<file path="config.mk">
export PLATFORM = ihp-sg13g2
export DESIGN_NAME = multi_channel_wave_generator
export DESIGN_NICKNAME = d
export VERILOG_FILES = /design/src/rtl/multi_channel_wave_generator_pkg.sv /design/src/rtl/multi_channel_wave_generator_sine_lut.sv /design/src/rtl/multi_channel_wave_generator.sv
export SDC_FILE = /design/constraint.sdc
export NUM_CORES = 1
export LEC_CHECK = 0
export ABC_CLOCK_PERIOD_IN_PS = 3920
export BUFFER_PORTS_ARGS = -buffer_cell sg13g2_buf_2
export CORE_MARGIN = 20
export CORE_UTILIZATION = 63
export CTS_CLUSTER_DIAMETER = 40
export CTS_CLUSTER_SIZE = 8
export DETAILED_ROUTE_END_ITERATION = 10
export HOLD_SLACK_MARGIN = 0.06
export PLACE_DENSITY_LB_ADDON = 0.15
export SETUP_SLACK_MARGIN = 0.1
export SLEW_MARGIN = 20
export SYNTH_ARGS = -nofsm -noshare
export SYNTH_HDL_FRONTEND = slang
export SYNTH_SLANG_ARGS = --single-unit
export TNS_END_PERCENT = 1
</file>
<file path="constraint.sdc">
create_clock -name clk_i -period 3.92 [get_ports clk_i]
set_clock_uncertainty 0.05 [all_clocks]
set_input_delay 0 -clock clk_i [delete_from_list [all_inputs] [get_ports clk_i]]
set_output_delay 0 -clock clk_i [all_outputs]
set_load 0.1 [all_outputs]
</file>
<file path="src/rtl/multi_channel_wave_generator_pkg.sv">
// Shared encodings for the multi-channel DDS wave generator: waveform modes
// and frame sequencer states.
package multi_channel_wave_generator_pkg;

    typedef enum logic [1:0] {
        MODE_SINE   = 2'b00,
        MODE_SAW    = 2'b01,
        MODE_TRI    = 2'b10,
        MODE_SQUARE = 2'b11
    } wave_mode_e;

    typedef enum logic [1:0] {
        ST_IDLE  = 2'b00,
        ST_RUN   = 2'b01,
        ST_DRAIN = 2'b10
    } gen_state_e;

endpackage

</file>
<file path="src/rtl/multi_channel_wave_generator_sine_lut.sv">
// Combinational quarter-wave sine magnitude table. Entries are
// round(127*sin(pi/2*(i+0.5)/64)), i.e. sized for LUT_AW=6 and N_FRAC=7.
module sine_quarter_lut
    import multi_channel_wave_generator_pkg::*;
#(
    parameter int LUT_AW = 6,
    parameter int N_FRAC = 7
) (
    input  logic [LUT_AW-1:0] addr,
    output logic [N_FRAC-1:0] mag
);

    localparam logic [7:0] TABLE [0:63] = '{
        8'd2,   8'd5,   8'd8,   8'd11,  8'd14,  8'd17,  8'd20,  8'd23,
        8'd26,  8'd29,  8'd32,  8'd35,  8'd38,  8'd41,  8'd44,  8'd47,
        8'd50,  8'd53,  8'd56,  8'd58,  8'd61,  8'd64,  8'd67,  8'd69,
        8'd72,  8'd74,  8'd77,  8'd79,  8'd82,  8'd84,  8'd86,  8'd89,
        8'd91,  8'd93,  8'd95,  8'd97,  8'd99,  8'd101, 8'd103, 8'd105,
        8'd106, 8'd108, 8'd110, 8'd111, 8'd113, 8'd114, 8'd115, 8'd117,
        8'd118, 8'd119, 8'd120, 8'd121, 8'd122, 8'd123, 8'd124, 8'd124,
        8'd125, 8'd125, 8'd126, 8'd126, 8'd127, 8'd127, 8'd127, 8'd127
    };

    // Table lookup, truncated to the magnitude width.
    always_comb begin
        mag = TABLE[addr][N_FRAC-1:0];
    end

endmodule

</file>
<file path="src/rtl/multi_channel_wave_generator.sv">
// N_CH-channel DDS: per-channel phase accumulators, selectable waveform and
// signed amplitude scaling, streamed channel by channel through a 2-stage pipe.
module multi_channel_wave_generator
    import multi_channel_wave_generator_pkg::*;
#(
    parameter int N_FRAC  = 7,
    parameter int N_CH    = 2,
    parameter int PHASE_W = 12,
    parameter int LUT_AW  = 6,
    localparam int W      = N_FRAC + 1,
    localparam int CH_W   = (N_CH > 1) ? $clog2(N_CH) : 1
) (
    input  logic                clk_i,
    input  logic                rst_i,
    input  logic                next_data_strobe_i,
    input  logic                phase_clr_i,
    input  logic                cfg_we_i,
    input  logic [CH_W-1:0]     cfg_ch_i,
    input  logic [PHASE_W-1:0]  cfg_phase_inc_i,
    input  logic [W-1:0]        cfg_amplitude_i,
    input  logic [1:0]          cfg_mode_i,
    output logic [W-1:0]        data_o,
    output logic [CH_W-1:0]     data_ch_o,
    output logic                data_out_valid_strobe_o,
    output logic                busy_o,
    output logic                overrun_o
);

    localparam logic [W-1:0] POS_MAX  = {1'b0, {N_FRAC{1'b1}}};
    localparam logic [W-1:0] NEG_MIN  = {1'b1, {N_FRAC{1'b0}}};
    localparam logic [W-1:0] NEG_MAX  = {1'b1, {(N_FRAC-1){1'b0}}, 1'b1};
    localparam logic [W-1:0] HALF     = {1'b1, {N_FRAC{1'b0}}};
    localparam logic [CH_W-1:0] LAST_CH = CH_W'(N_CH - 1);

    function automatic logic [W-1:0] sat_q(input logic [2*W-1:0] v);
        if ((&v[2*W-1:W-1]) || (~|v[2*W-1:W-1])) begin
            sat_q = v[W-1:0];
        end else if (v[2*W-1]) begin
            sat_q = NEG_MIN;
        end else begin
            sat_q = POS_MAX;
        end
    endfunction

    logic [PHASE_W-1:0] acc_r      [N_CH];
    logic [PHASE_W-1:0] shd_inc_r  [N_CH];
    logic [W-1:0]       shd_amp_r  [N_CH];
    wave_mode_e         shd_mode_r [N_CH];
    logic [W-1:0]       act_amp_r  [N_CH];
    wave_mode_e         act_mode_r [N_CH];

    gen_state_e         state_r, next_state_s;
    logic [CH_W-1:0]    issue_ch_r;
    logic               issue_s, strobe_ok_s;
    logic               busy_r, overrun_r;

    logic               msb_s;
    logic [W-1:0]       u_s;
    logic [LUT_AW-1:0]  lut_addr_s;
    logic [N_FRAC-1:0]  lut_mag_s;
    logic [W-1:0]       lut_ext_s;
    logic [W-1:0]       wave_s;

    logic               s1_vld_r;
    logic [CH_W-1:0]    s1_ch_r;
    logic [W-1:0]       s1_wave_r;
    logic [W-1:0]       amp_s;
    logic signed [2*W-1:0] prod_s;
    logic signed [2*W-1:0] shr_s;

    logic [W-1:0]       data_r;
    logic [CH_W-1:0]    data_ch_r;
    logic               valid_r;

    assign strobe_ok_s = next_data_strobe_i && (state_r == ST_IDLE);

    // Frame sequencer: next state and channel-issue enable.
    always_comb begin
        next_state_s = state_r;
        issue_s      = 1'b0;
        case (state_r)
            ST_IDLE: begin
                if (strobe_ok_s) begin
                    next_state_s = ST_RUN;
                end else begin
                    next_state_s = ST_IDLE;
                end
            end
            ST_RUN: begin
                issue_s = 1'b1;
                if (issue_ch_r == LAST_CH) begin
                    next_state_s = ST_DRAIN;
                end else begin
                    next_state_s = ST_RUN;
                end
            end
            ST_DRAIN: begin
                if (!s1_vld_r) begin
                    next_state_s = ST_IDLE;
                end else begin
                    next_state_s = ST_DRAIN;
                end
            end
            default: next_state_s = ST_IDLE;
        endcase
    end

    // Sequencer state, issue counter, busy and overrun flags.
    always_ff @(posedge clk_i or negedge rst_i) begin
        if (!rst_i) begin
            state_r    <= ST_IDLE;
            issue_ch_r <= {CH_W{1'b0}};
            busy_r     <= 1'b0;
            overrun_r  <= 1'b0;
        end else begin
            state_r    <= next_state_s;
            issue_ch_r <= (issue_s && (issue_ch_r != LAST_CH)) ? issue_ch_r + CH_W'(1'b1)
                                                              : {CH_W{1'b0}};
            busy_r     <= (next_state_s != ST_IDLE);
            overrun_r  <= next_data_strobe_i && (state_r != ST_IDLE);
        end
    end

    // Shadow/active config and phase accumulators; a clear wins over the advance.
    always_ff @(posedge clk_i or negedge rst_i) begin
        if (!rst_i) begin
            for (int c = 0; c < N_CH; c++) begin
                acc_r[c]      <= {PHASE_W{1'b0}};
                shd_inc_r[c]  <= {PHASE_W{1'b0}};
                shd_amp_r[c]  <= {W{1'b0}};
                shd_mode_r[c] <= MODE_SINE;
                act_amp_r[c]  <= {W{1'b0}};
                act_mode_r[c] <= MODE_SINE;
            end
        end else begin
            for (int c = 0; c < N_CH; c++) begin
                if (phase_clr_i) begin
                    acc_r[c] <= {PHASE_W{1'b0}};
                end else if (strobe_ok_s) begin
                    acc_r[c] <= acc_r[c] + shd_inc_r[c];
                end else begin
                    acc_r[c] <= acc_r[c];
                end
                if (strobe_ok_s) begin
                    act_amp_r[c]  <= shd_amp_r[c];
                    act_mode_r[c] <= shd_mode_r[c];
                end else begin
                    act_amp_r[c]  <= act_amp_r[c];
                    act_mode_r[c] <= act_mode_r[c];
                end
                if (cfg_we_i && (cfg_ch_i == CH_W'(c))) begin
                    shd_inc_r[c]  <= cfg_phase_inc_i;
                    shd_amp_r[c]  <= cfg_amplitude_i;
                    shd_mode_r[c] <= wave_mode_e'(cfg_mode_i);
                end else begin
                    shd_inc_r[c]  <= shd_inc_r[c];
                    shd_amp_r[c]  <= shd_amp_r[c];
                    shd_mode_r[c] <= shd_mode_r[c];
                end
            end
        end
    end

    // Phase fields of the channel being issued; odd quadrants mirror the table.
    always_comb begin
        msb_s      = acc_r[issue_ch_r][PHASE_W-1];
        u_s        = acc_r[issue_ch_r][PHASE_W-2 -: W];
        lut_addr_s = acc_r[issue_ch_r][PHASE_W-2] ? ~acc_r[issue_ch_r][PHASE_W-3 -: LUT_AW]
                                                  :  acc_r[issue_ch_r][PHASE_W-3 -: LUT_AW];
    end

    sine_quarter_lut #(
        .LUT_AW (LUT_AW),
        .N_FRAC (N_FRAC)
    ) u_sine_lut (
        .addr (lut_addr_s),
        .mag  (lut_mag_s)
    );

    // Waveform select for the issued channel.
    always_comb begin
        lut_ext_s = {1'b0, lut_mag_s};
        wave_s    = lut_ext_s;
        case (act_mode_r[issue_ch_r])
            MODE_SINE:   wave_s = msb_s ? ({W{1'b0}} - lut_ext_s) : lut_ext_s;
            MODE_SAW:    wave_s = {~msb_s, u_s[W-1:1]};
            MODE_TRI:    wave_s = msb_s ? (POS_MAX - u_s) : (u_s - HALF);
            MODE_SQUARE: wave_s = msb_s ? NEG_MAX : POS_MAX;
            default:     wave_s = lut_ext_s;
        endcase
    end

    // Stage 1: register the raw waveform sample.
    always_ff @(posedge clk_i or negedge rst_i) begin
        if (!rst_i) begin
            s1_vld_r  <= 1'b0;
            s1_ch_r   <= {CH_W{1'b0}};
            s1_wave_r <= {W{1'b0}};
        end else begin
            s1_vld_r <= issue_s;
            if (issue_s) begin
                s1_ch_r   <= issue_ch_r;
                s1_wave_r <= wave_s;
            end else begin
                s1_ch_r   <= s1_ch_r;
                s1_wave_r <= s1_wave_r;
            end
        end
    end

    // Signed Q1.N_FRAC multiply; arithmetic shift floors toward -inf.
    always_comb begin
        amp_s  = act_amp_r[s1_ch_r];
        prod_s = $signed({{W{s1_wave_r[W-1]}}, s1_wave_r}) * $signed({{W{amp_s[W-1]}}, amp_s});
        shr_s  = prod_s >>> N_FRAC;
    end

    // Stage 2: saturated output sample; data holds between pulses.
    always_ff @(posedge clk_i or negedge rst_i) begin
        if (!rst_i) begin
            valid_r   <= 1'b0;
            data_r    <= {W{1'b0}};
            data_ch_r <= {CH_W{1'b0}};
        end else begin
            valid_r <= s1_vld_r;
            if (s1_vld_r) begin
                data_r    <= sat_q(shr_s);
                data_ch_r <= s1_ch_r;
            end else begin
                data_r    <= data_r;
                data_ch_r <= data_ch_r;
            end
        end
    end

    assign data_o                  = data_r;
    assign data_ch_o               = data_ch_r;
    assign data_out_valid_strobe_o = valid_r;
    assign busy_o                  = busy_r;
    assign overrun_o               = overrun_r;

endmodule

</file>
# [After elaboration in Yosys (flattened, before gate mapping)]
# Memories as Yosys holds them, arrays and structs flattened.
# Index checks and enable logic that the tools add are counted.
[totals] regBits=113 mem_bits_ro=512 input_bits=28 output_inout_bits=12 mem_count=1
[classes] n_addsub=6 n_mul=1 n_lt_le_gt_ge=3 eq_ne=5 mux=28 n_bitwise=7 n_reduce_logical=14
[mem_list] memory="(no name shown)" words=64 width=8 rd=1 rd_clocked_by_memory_dff=0 wr=0 line="multi_channel_wave_generator_sine_lut.sv:26" rtl="mag = TABLE[addr][N_FRAC-1:0];"
[op_table] cell="two-way mux 12 bit" n=7
[op_table] cell="two-way mux 8 bit" n=8
[op_table] cell="one-hot mux 8 bit (4 select lines)" n=1
[op_table] cell="adder 12 bit" n=2
[op_table] cell="multiplier 8 x 8 -> 16 bit" n=1
[op_table] cell="two-way mux 7 bit" n=2
[op_table] cell="two-way mux 2 bit" n=5
[op_table] cell="subtractor 1 x 7 -> 8 bit (first input constant)" n=1
[op_table] cell="subtractor 7 x 8 -> 8 bit (first input constant)" n=1
[op_table] cell="subtractor 8 bit (second input constant)" n=1
[op_table] cell=">= comparator 7 bit (second input constant)" n=1
[op_table] cell="NOT 6 -> 7 bit" n=1
[op_table] cell="== test 2 bit (second input constant)" n=3
[op_table] cell="two-way mux 6 bit" n=1
[op_table] cell="NOT 6 bit" n=1
[op_table] cell="one-hot mux 2 bit (3 select lines)" n=1
[op_table] cell="nonzero test 2 bit" n=3
[op_table] cell="logical AND 1 bit" n=5
[op_table] cell="== test 2 x 1 -> 1 bit (second input constant)" n=2
[op_table] cell=">= comparator 2 bit (second input constant)" n=2
[op_table] cell="logical NOT 2 bit" n=2
[op_table] cell="NOT 1 -> 2 bit" n=2
[op_table] cell="two-way mux 1 bit" n=3
[op_table] cell="NOT 1 bit" n=3
[op_table] cell="other kinds (5)" n=5

# [Longest topological paths before layout]
# Gate-level depths: netlist of run 1.
[logic_depth] ltp_word=13 depth_mapped=21 ltp_nobuf=18

# [Hierarchy]
# A second synthesis of run 1 with hierarchy kept.
[unflattened] hier_cells=1197 hier_area_um2=16954.1
[modules_own_cells] mod="multi_channel_wave_generator" n_inst=1 cells_per_inst=1093 area_each_um2=15860.4 seq_area_each_um2=5535.7
[modules_own_cells] mod="sine_quarter_lut" n_inst=1 cells_per_inst=104 area_each_um2=1093.8 seq_area_each_um2=0.0

# [Worst setup path before layout of run 1]
# OpenSTA, ideal clock, no wires.
[synth_path] path_kind="flip-flop to flip-flop" from="register s1_ch_r" to="register data_r[4], in the netlist data_o[4]" t_arrival_ns=2.573 required_ns=3.751 path_slack_ns=1.178 path_stages_with_launch=21 cell_sequence="dfrbpq_1 -> buf_16 -> mux2_2 -> buf_8 -> a221oi_1 -> nor2_1 -> xnor2_1 -> xnor2_1 -> nand3_1 -> a221oi_1 -> nand4_1 -> and3_2 -> a22oi_1 -> o21ai_1 -> o21ai_1 -> a21oi_2 -> nor2_2 -> a21oi_2 -> o21ai_1 -> a21oi_2 -> or2_1"
[synth_via] elab_chain_cells=9 elab_cells_between_ends=11
[synth_rtl] item="start: declaration" line="multi_channel_wave_generator.sv:65" rtl="logic [CH_W-1:0] s1_ch_r;"
[synth_rtl] item="start signal: assignment" line="multi_channel_wave_generator.sv:197" rtl="s1_ch_r <= {CH_W{1'b0}};"
[synth_rtl] item="start signal: assignment" line="multi_channel_wave_generator.sv:202" rtl="s1_ch_r <= issue_ch_r;"
[synth_rtl] item="start signal: assignment" line="multi_channel_wave_generator.sv:205" rtl="s1_ch_r <= s1_ch_r;"
[synth_rtl] item="NOT 1 -> 2 bit (implied by the code) *" line="multi_channel_wave_generator.sv:213" rtl="amp_s = act_amp_r[s1_ch_r];"
[synth_rtl] item="two-way mux 8 bit (implied by the code) * (3 in series)" line="multi_channel_wave_generator.sv:213"
[synth_rtl] item="multiplier 8 x 8 -> 16 bit *" line="multi_channel_wave_generator.sv:214" rtl="prod_s = $signed({{W{s1_wave_r[W-1]}}, s1_wave_r}) * $signed({{W{amp_s[W-1]}}, amp_s});"
[synth_rtl] item="OR reduction 2 bit" line="multi_channel_wave_generator.sv:36" rtl="if ((&v[2*W-1:W-1]) || (~|v[2*W-1:W-1])) begin"
[synth_rtl] item="logical NOT 1 bit" line="multi_channel_wave_generator.sv:36"
[synth_rtl] item="logical OR 1 bit" line="multi_channel_wave_generator.sv:36"
[synth_rtl] item="two-way mux 8 bit *" line="multi_channel_wave_generator.sv:36"
[synth_rtl] item="end signal: assignment" line="multi_channel_wave_generator.sv:222" rtl="data_r <= {W{1'b0}};"
[synth_rtl] item="end signal: assignment" line="multi_channel_wave_generator.sv:227" rtl="data_r <= sat_q(shr_s);"
[synth_rtl] item="end signal: assignment" line="multi_channel_wave_generator.sv:230" rtl="data_r <= data_r;"
[synth_rtl] item="end: declaration" line="multi_channel_wave_generator.sv:71" rtl="logic [W-1:0] data_r;"
# Mark *: on every way between the ends. The rest lies on a longest branch, timed or not. The select of a mux whose other input is x is not followed.
# A chain may end at the register's enable or synchronous reset.

# [Worst setup path in the final report of run 1]
# Ends and elaborated chain as after synthesis.

==> results.ini, run 1 <==
[job]
cap_viol_max_count = 0

[setup_path]
cp_num_buf_inv = 3
path_class = reg2reg
critPathTopFamily = XOR/XNOR gates
crit_chain = buf_1, mux2_2, buf_1, buf_1, nand2_1, xor2_1, xor2_1, xnor2_1, xnor2_1, xnor2_1, xnor2_1, o21ai_1, o21ai_1, o21ai_1, a21oi_2, nor2_2, a21oi_2, o21ai_1, a21oi_2, or2_1
critPathMaxStageDelay_ns = 0.25
cp.required_ns = 4.12
arrival_ns = 3.58
critPathCaptureType = register
startpoint_type = register
crit_fanout = 8
cp_slowest_cell = mux2_2

[sta]
slew_viol_final = 0
tns_ns = 0
whs_ns = 0.104
post-route-min-period_ns = 3.38
slew-limit-headroom = 0.816
finalSetupViolCount = 0
fmax_ghz = 0.296
finalHoldViolations = 0
drv_fanout = 1
fin_crit_sh = 0.862
rsz0062_at_grt = no
tightest_slew_ns = 0.461

[clocking]
cts_repair_resize_count = 0
clk_latency_ns = 0.37
cts_root_buf = buf_8
post-cts-setup-buffers = 0
cts_made_buffers = 49
cts.htree.levels = 5
clkSinkCount = 113
clk_path_buf_depth = 3
cts_tree = built
clkTransAtPathRegs_ns = 0.03

[drt]
wl_metal2_mm = 17.4
vias = 8704
route.detailed.drc = 0
routed_wirelength_mm = 33.8
dr_wl_metal3_mm = 14.5
drtIter0Drc = 553
post_drt_wl_per_cell_um = 25.3
ant_nets = 0
routed.top_layer = Metal5
dr_wl_metal4_mm = 1.84
vias_per_cell = 6.53
drt_first_pass_iters = 4

[global_routing]
grt_pass1_wl_mm = 54.7
grt_max_degree = 17
overflow = 0
grt_antenna_before_repair = 0
grt_pass1_vias = 8521
grt_usage = 0.109

[die]
die_w_um = 203
num_rows = 42
fp.dieH_um = 203
die_area_um2 = 41300
core_um2 = 25800
start_util = 0.650
taps = 0
boundaryPins = 40

[logic_synthesis]
synthSimpleGateAreaFrac = 0.225
synth_mux_area_frac = 0.0944
ys_types = 34
synth_ff_type = dfrbpq_1
synth_comb_area_leader = simple AND/OR/NAND/NOR gates
syn_area_per_cell_um2 = 14.1
syn-cell-area_um2 = 16800
ys_seq_area_frac = 0.330
synth_compound_area_frac = 0.156
syn_nets = 1215
ys_ff_latch = 113
synthCells = 1187
ys_warn_count = 1
yosys.area_share.xor_xnor = 0.133

[finish]
area_delta_synth_final_pct = 13.9
nets = 1348
antenna_cells = 0
layout_commonest_cell = nand2_1
final_cell_mix = 137 x nand2_1, 128 x nor2_1, 122 x o21ai_1
drive_gt1_frac = 0.0750

[placed_design]
place_congestion = 0.512
hpwl_mm = 22.7
io_buffers = 39

[outcome]
violations = fanout limit
status = finished, violations left

[hold_path]
worstHoldPathType = in2reg

==> what timing repair did <==
action,4_1_cts,5_1_grt
endpoints found under the setup margin,0,0
endpoints found under the hold margin,77,0
hold buffers,34,0
==> per-stage QoR <==
step | setup WS [ns] | instance area, um2 | cells | util
floorplan | 1.18 | 16800 | 1187 | -
global placement | 0.721 | 17000 | 1235 | 0.657
detailed placement | 0.587 | 17000 | 1235 | 0.657
CTS | 0.584 | 19100 | 1333 | 0.740
global route | 0.217 | 19100 | 1333 | 0.740
finish | 0.540 | 19100 | 1333 | 0.740
==> logic make-up (layout without fill, tap and decap cells) <==
logic type,Yosys count,after routing
AND/OR/NAND/NOR,453,453
AO/OA/AOI/OAI,261,261
XOR/XNOR,154,154
buffers and inverters,119,265
flip-flops,113,113
multiplexers,87,87
==> synthesized netlist by cell type (all sizes together) (33+ instances only) <==
library cell | instances | area [um2]
xnor2 | 110 | 1600
nor2 | 129 | 940
buf | 86 | 851
nand2 | 138 | 1010
o21ai | 122 | 1110
xor2 | 44 | 639
inv | 33 | 180
and2 | 36 | 327
mux2 | 87 | 1580
nand3 | 37 | 336
dfrbpq | 113 | 5540
a21oi | 75 | 708
==> cell type report <==
class,count,area (um2)
Fill cell,1134,6720
Sequential cell,113,5540
Multi-Input combinational cell,955,10200
Timing Repair Buffer,168,1600
Clock inverter,15,81.6
Clock buffer,49,1500
Inverter,33,180
==> per-layer routing <==
layer | global-route usage | vias up
Metal1 | - | 4410
Metal2 | 0.281 | 3980
Metal4 | 0.00414 | 2
Metal5 | 0 | -
Metal3 | 0.165 | 312
==> state kept, by name, summed over array words and instances (netlist names) <==
name	count
acc_r	24
shd_inc_r	24
act_amp_r	16
shd_amp_r	16
data_o	8
s1_wave_r	8
act_mode_r	4
shd_mode_r	4
state_r	2
busy_o	1
data_ch_o	1
data_out_valid_strobe_o	1
issue_ch_r	1
overrun_o	1
s1_ch_r	1
s1_vld_r	1
==> final timing paths <==
path	start	end	slack, ns	depth (start not counted)
worst min register to register	data_o[7]	data_o[7]	0.24	2
worst max-delay path	s1_ch_r	data_o[4]	0.54	20
worst max register to register	s1_ch_r	data_o[4]	0.54	20
min in group asynchronous	rst_i	shd_mode_r[2]	0.20	2
worst min-delay path	phase_clr_i	acc_r[13]	0.10	3
max in group asynchronous	rst_i	shd_inc_r[0]	2.84	5
==> worst min-delay path, delay by kind of cell <==
kind,cells,cell delay (ns)
buf+inv,2,0.43
simple gates,1,0.05
Power of run 1 is left out: the tool's default activity adds up to more than one toggle a clock period on the data nets, which glitch-free logic cannot reach.
==> run 2: changes to the inputs <==
ABC_CLOCK_PERIOD_IN_PS = 3600   (was 3920)
clock period = 3.6 ns   (was 3.92 ns; I/O delays follow)
==> run 2 against run 1 <==
The run still ends with fanout limit unresolved. Largest cell class unchanged. Non-clock buffer count rose by 3. First-iteration DRC count rose by 3.6%. Flip-flop and latch count did not move. Final cell count rose by 0.23%. Die area did not move.
==> results.ini, run 2 (synthesized netlist as in run 1, its figures left out) <==
[finish]
area_delta_synth_final_pct = 14.0  ; was 13.9%
reg.largest.list = acc_r: 24 flops, shd_inc_r: 24 flops  ; unchanged
layout_commonest_cell = nand2_1  ; unchanged
final_cell_mix = 137 x nand2_1, 128 x nor2_1, 122 x o21ai_1  ; unchanged
nets = 1351  ; was 1348
drive_gt1_frac = 0.0763  ; was 0.0750
antenna_cells = 0  ; unchanged

[setup_path]
arrival_ns = 3.38  ; was 3.58 ns
rrSetupSlack_ns = 0.44  ; was 0.54 ns
startpoint_type = register  ; unchanged
critPathCaptureType = register  ; unchanged
critPathMaxStageDelay_ns = 0.24  ; was 0.25 ns
crit_fanout = 8  ; unchanged
crit_chain = buf_1, mux2_1, buf_1, nor2_1, o21ai_1, nand3_1, o21ai_1, and2_1, xnor2_1, xnor2_1, or2_1, a22oi_1, o21ai_1, o21ai_1, a21oi_2, nor2_2, a21oi_2, o21ai_1, a21oi_2, or2_1  ; was buf_1, mux2_2, buf_1, buf_1, nand2_1, xor2_1, xor2_1, xnor2_1, xnor2_1, xnor2_1, xnor2_1, o21ai_1, o21ai_1, o21ai_1, a21oi_2, nor2_2, a21oi_2, o21ai_1, a21oi_2, or2_1
path_class = reg2reg  ; unchanged
rr_startpoint = s1_ch_r  ; unchanged
cpMostUsedCell = o21ai_1
crit_start = s1_ch_r  ; unchanged
cp.required_ns = 3.81  ; was 4.12 ns
cp_slowest_cell = mux2_1  ; was mux2_2

[die]
fp.dieH_um = 203  ; unchanged
die_w_um = 203  ; unchanged
die_area_um2 = 41300  ; unchanged
start_util = 0.650  ; unchanged
core_um2 = 25800  ; unchanged
boundaryPins = 40  ; unchanged
taps = 0  ; unchanged
num_rows = 42  ; unchanged

[clocking]
cts_root_buf = buf_8  ; unchanged
clkSinkCount = 113  ; unchanged
clk_latency_ns = 0.37  ; about the same
clk_path_buf_depth = 3  ; unchanged
cts_made_buffers = 49  ; unchanged
cts_tree = built  ; unchanged
cts.htree.levels = 5  ; unchanged
clkTransAtPathRegs_ns = 0.03  ; about the same

[global_routing]
grt_max_degree = 17  ; unchanged
grt_pass1_wl_mm = 52.0  ; was 54.7 mm
top_usage_layer = Metal2  ; unchanged
grt_usage = 0.104  ; was 0.109
metal4_usage = 0.00106  ; was 0.00414
grt_pass1_vias = 8368  ; was 8521
use_metal2 = 0.270  ; was 0.281
grt_antenna_before_repair = 0  ; unchanged
grtUsagemetal3 = 0.157  ; was 0.165
overflow = 0  ; unchanged

[sta]
post-route-min-period_ns = 3.16  ; was 3.38 ns
tightest_slew_ns = 0.453  ; was 0.461 ns
tns_ns = 0  ; unchanged
finalHoldViolations = 0  ; unchanged
slew-limit-headroom = 0.819  ; was 0.816
whs_ns = 0.147  ; was 0.104 ns
drv_fanout = 1  ; unchanged
fin_crit_sh = 0.879  ; was 0.862
finalSetupViolCount = 0  ; unchanged
slew_viol_final = 0  ; unchanged
fmax_ghz = 0.316  ; was 0.296 GHz
rsz0062_at_grt = no  ; unchanged

[drt]
drt_first_pass_iters = 6  ; was 4
vias = 8608  ; was 8704
route.detailed.drc = 0  ; unchanged
ant_nets = 0  ; unchanged
drtIter0Drc = 573  ; was 553
routed_wirelength_mm = 32.5  ; was 33.8 mm
post_drt_wl_per_cell_um = 24.3  ; was 25.3 um
vias_per_cell = 6.44  ; was 6.53

[job]
cap_viol_max_count = 0  ; unchanged

[outcome]
violations = fanout limit  ; unchanged
status = finished, violations left  ; unchanged

[hold_path]
worstHoldPathType = in2reg  ; unchanged
min_from = cfg_amplitude_i[6]  ; was phase_clr_i

[placed_design]
place_congestion = 0.505  ; was 0.512
hpwl_mm = 22.3  ; was 22.7 mm
io_buffers = 39  ; unchanged

[run 2: cell types whose count changed in the layout (fill, tap and decap cells not counted), sizes merged]
cell / before / now
buf: 183 / 187
dlygate4sd3: 34 / 33
[run 2: critical path, delay by kind of cell (launching register included)]
family / cells / cell delay, ns
AO/OA/AOI/OAI: 9 / 1.12
XOR/XNOR: 2 / 0.27
buffers and inverters: 2 / 0.36
flip-flops: 1 / 0.21
multiplexers: 1 / 0.24
AND/OR/NAND/NOR: 6 / 0.81
[run 2: timing repair]
item | in CTS | in global routing
resized for setup | 0 | 3
hold buffers | 33 | 0
endpoints found under the setup margin | 0 | 8
setup buffers | 0 | 3
endpoints found under the hold margin | 83 | 0
[run 2: path summary, 6_finish.rpt]
check | endpoint | cells after the start
setup / recovery | data_o[6] | 20
hold / removal | shd_amp_r[6] | 3
setup reg to reg | data_o[6] | 20
hold reg to reg | data_o[7] | 2
max in group asynchronous | data_out_valid_strobe_o | 6
min in group asynchronous | shd_amp_r[6] | 2
[run 2: cell type report]
| class | count | area (um2) |
|---|---|---|
| timing repair buffer | 171 | 1620 |
| inverter | 33 | 180 |
| clock buffer | 49 | 1500 |
| clock inverter | 15 | 81.6 |
| multi-input combinational | 955 | 10200 |
| sequential | 113 | 5540 |
| fill | 1131 | 6700 |
[run 2: metal layers]
layer   vias to the layer above  wire [um]
Metal3                      259      13800
Metal1                     4409          -
Metal2                     3936      17300
Metal5                        -         10
Metal4                        4       1300
[run 2: per-stage QoR]
step,setup slack [ns],std cells,instance area [um2],util
2_1_floorplan,0.858,1187,16800,-
3_3_place_gp,0.466,1236,17000,0.657
3_5_place_dp,0.374,1236,17000,0.657
4_1_cts,0.380,1333,19100,0.740
5_1_grt,0.147,1336,19100,0.741
6_report,0.436,1336,19100,0.741
Power of run 2 is left out for the same reason.
==> run 3: changes to the inputs <==
ABC_AREA = 1   (was not set)
CORE_MARGIN = not set   (was 20)
==> run 3 against run 2 <==
The run still ends with fanout limit unresolved. Synthesized cell count is 2.8% higher. Utilization down 0.41 points. Sequential share of layout area increased by 2.1 points. Critical path type unchanged. Highest routed layer is now Metal4.
==> results.ini, run 3 <==
[logic_synthesis]
ys_ff_latch = 113  ; unchanged
netlist.area_leader.share = 0.357  ; was 0.330
ys_warn_count = 1  ; unchanged
yosysTopAreaCell = dfrbpq_1  ; unchanged
syn_nets = 1248  ; was 1215
yosys-top-cells-count = 256 x nand2_1, 136 x inv_1, 113 x dfrbpq_1  ; was 137 x nand2_1, 128 x nor2_1, 122 x o21ai_1
ys_types = 33  ; was 34
syn-cell-area_um2 = 15500  ; was 16800 um2
synth_ff_type = dfrbpq_1  ; unchanged
ys_seq_area_frac = 0.357  ; was 0.330
syn_area_per_cell_um2 = 12.7  ; was 14.1 um2
synthTopCellsByArea = dfrbpq_1 36%, nand2_1 12%, o21ai_1 6.2%  ; was dfrbpq_1 33%, xnor2_1 9.5%, mux2_1 9.1%
yosysMostFrequentCell = nand2_1  ; unchanged
synthCells = 1220  ; was 1187

[die]
fp.dieH_um = 192  ; was 203 um
core_um2 = 24300  ; was 25800 um2
start_util = 0.639  ; was 0.650
taps = 0  ; unchanged
boundaryPins = 40  ; unchanged
num_rows = 41  ; was 42
die_area_um2 = 36800  ; was 41300 um2
die_w_um = 192  ; was 203 um

[finish]
nets = 1375  ; was 1351
drive_gt1_frac = 0.0963  ; was 0.0763
area_delta_synth_final_pct = 15.2  ; was 14.0%
final_cell_mix = 256 x nand2_1, 150 x inv_1, 113 x dfrbpq_1  ; was 137 x nand2_1, 128 x nor2_1, 122 x o21ai_1
antenna_cells = 0  ; unchanged
layout_commonest_cell = nand2_1  ; unchanged
reg.largest.list = acc_r: 24 flops, shd_inc_r: 24 flops  ; unchanged
finish.cell_count_without_fillers = 1360  ; was 1336

[global_routing]
grt_usage = 0.102  ; was 0.104
overflow = 0  ; unchanged
grt_max_degree = 17  ; unchanged
grt_pass1_wl_mm = 45.1  ; was 52.0 mm
grt_antenna_before_repair = 0  ; unchanged
grt_pass1_vias = 7707  ; was 8368

[drt]
dr_wl_metal3_mm = 10.4  ; was 13.8 mm
wl_metal2_mm = 15.6  ; was 17.3 mm
drtIter0Drc = 375  ; was 573
vias = 7898  ; was 8608
route.detailed.drc = 0  ; unchanged
ant_nets = 0  ; unchanged
vias_per_cell = 5.81  ; was 6.44
post_drt_wl_per_cell_um = 20.2  ; was 24.3 um
dr_wl_metal4_mm = 1.39  ; was 1.30 mm
routed_wirelength_mm = 27.4  ; was 32.5 mm
drt_first_pass_iters = 5  ; was 6

[clocking]
cts_root_buf = buf_8  ; unchanged
cts_tree = built  ; unchanged
cts.htree.levels = 5  ; unchanged
clk_latency_ns = 0.36  ; was 0.37 ns
post-cts-setup-buffers = 0  ; unchanged
cts_made_buffers = 49  ; unchanged
clkSinkCount = 113  ; unchanged
clk_path_buf_depth = 3  ; unchanged
clkTransAtPathRegs_ns = 0.02  ; was 0.03 ns

[sta]
finalHoldViolations = 0  ; unchanged
slew-limit-headroom = 0.829  ; was 0.819
post-route-min-period_ns = 3.16  ; about the same
layout_setup_ws_ns = 0.440  ; was 0.436 ns
fmax_ghz = 0.316  ; about the same
drv_fanout = 1  ; unchanged
slew_viol_final = 0  ; unchanged
finalSetupViolCount = 0  ; unchanged
tightest_slew_ns = 0.430  ; was 0.453 ns
rsz0062_at_grt = no  ; unchanged
tns_ns = 0  ; unchanged
fin_crit_sh = 0.878  ; was 0.879

[placed_design]
hpwl_mm = 19.8  ; was 22.3 mm
placed_cells = 1265  ; was 1236
place_ws_ns = 0.472  ; was 0.374 ns
io_buffers = 39  ; unchanged
place_congestion = 0.473  ; was 0.505

[hold_path]
worstHoldPathType = in2reg  ; unchanged

[setup_path]
cp_slowest_cell = dfrbpq_1  ; was mux2_1
cp.required_ns = 3.78  ; was 3.81 ns
critPathCaptureType = register  ; unchanged
crit_fanout = 8  ; unchanged
path_class = reg2reg  ; unchanged
arrival_ns = 3.34  ; was 3.38 ns
cpMostUsedCell = nand2_2  ; was o21ai_1
critPathMaxStageDelay_ns = 0.23  ; was 0.24 ns
startpoint_type = register  ; unchanged

[outcome]
status = finished, violations left  ; unchanged
violations = fanout limit  ; unchanged

[job]
cap_viol_max_count = 0  ; unchanged

## run 3: through the flow
step           area, um2  hold WS, ns  utilization
5_1_grt            17900       0.0741        0.736
6_report           17900        0.113        0.736
3_3_place_gp       15800        0.102        0.650
3_5_place_dp       15800        0.102        0.650
4_1_cts            17900       0.0725        0.736
2_1_floorplan      15500      0.00872            -
## run 3: final cells by class
cell class	count	area (um2)
Sequential cell	113	5540
Fill cell	1109	6390
Timing Repair Buffer	118	1210
Multi-Input combinational cell	923	8730
Clock buffer	49	1500
Inverter	142	797
Clock inverter	15	81.6
## run 3: timing repair
| item | in CTS | in global routing |
|---|---|---|
| endpoints found under the setup margin | 0 | 6 |
| hold buffers | 31 | 0 |
| endpoints found under the hold margin | 68 | 0 |
| gates resized for setup | 0 | 1 |
## run 3: path summary, 6_finish.rpt
path / startpoint / endpoint / slack, ns / cells after the start
max reg2reg: s1_ch_r / data_o[1] / 0.44 / 28
min in group asynchronous: rst_i / shd_amp_r[3] / 0.20 / 2
max in group asynchronous: rst_i / shd_inc_r[8] / 2.36 / 6
max: s1_ch_r / data_o[1] / 0.44 / 28
min reg2reg: shd_amp_r[12] / shd_amp_r[12] / 0.24 / 2
min: phase_clr_i / acc_r[0] / 0.11 / 3
## run 3: worst max-delay path: cells and delay by family (launching register included)
family | cells | cell delay [ns]
simple gates | 19 | 1.64
compound gates | 4 | 0.42
buf+inv | 3 | 0.34
xor+xnor | 2 | 0.34
flops | 1 | 0.23
## run 3: metal layers
layer,vias up,global-route usage,part of all wire
Metal1,4243,-,-
Metal5,-,0,0
Metal2,3446,0.274,0.57
Metal4,0,0.00582,0.051
Metal3,209,0.142,0.38
## run 3: logic make-up after synthesis
| family | Yosys count | share of synthesized area |
|---|---|---|
| AND/OR/NAND/NOR | 578 | 0.303 |
| AO/OA/AOI/OAI | 210 | 0.130 |
| multiplexers | 20 | 0.0234 |
| buffers and inverters | 184 | 0.0797 |
| flip-flops | 113 | 0.357 |
| XOR/XNOR | 115 | 0.108 |
Power of run 3 is left out for the same reason.
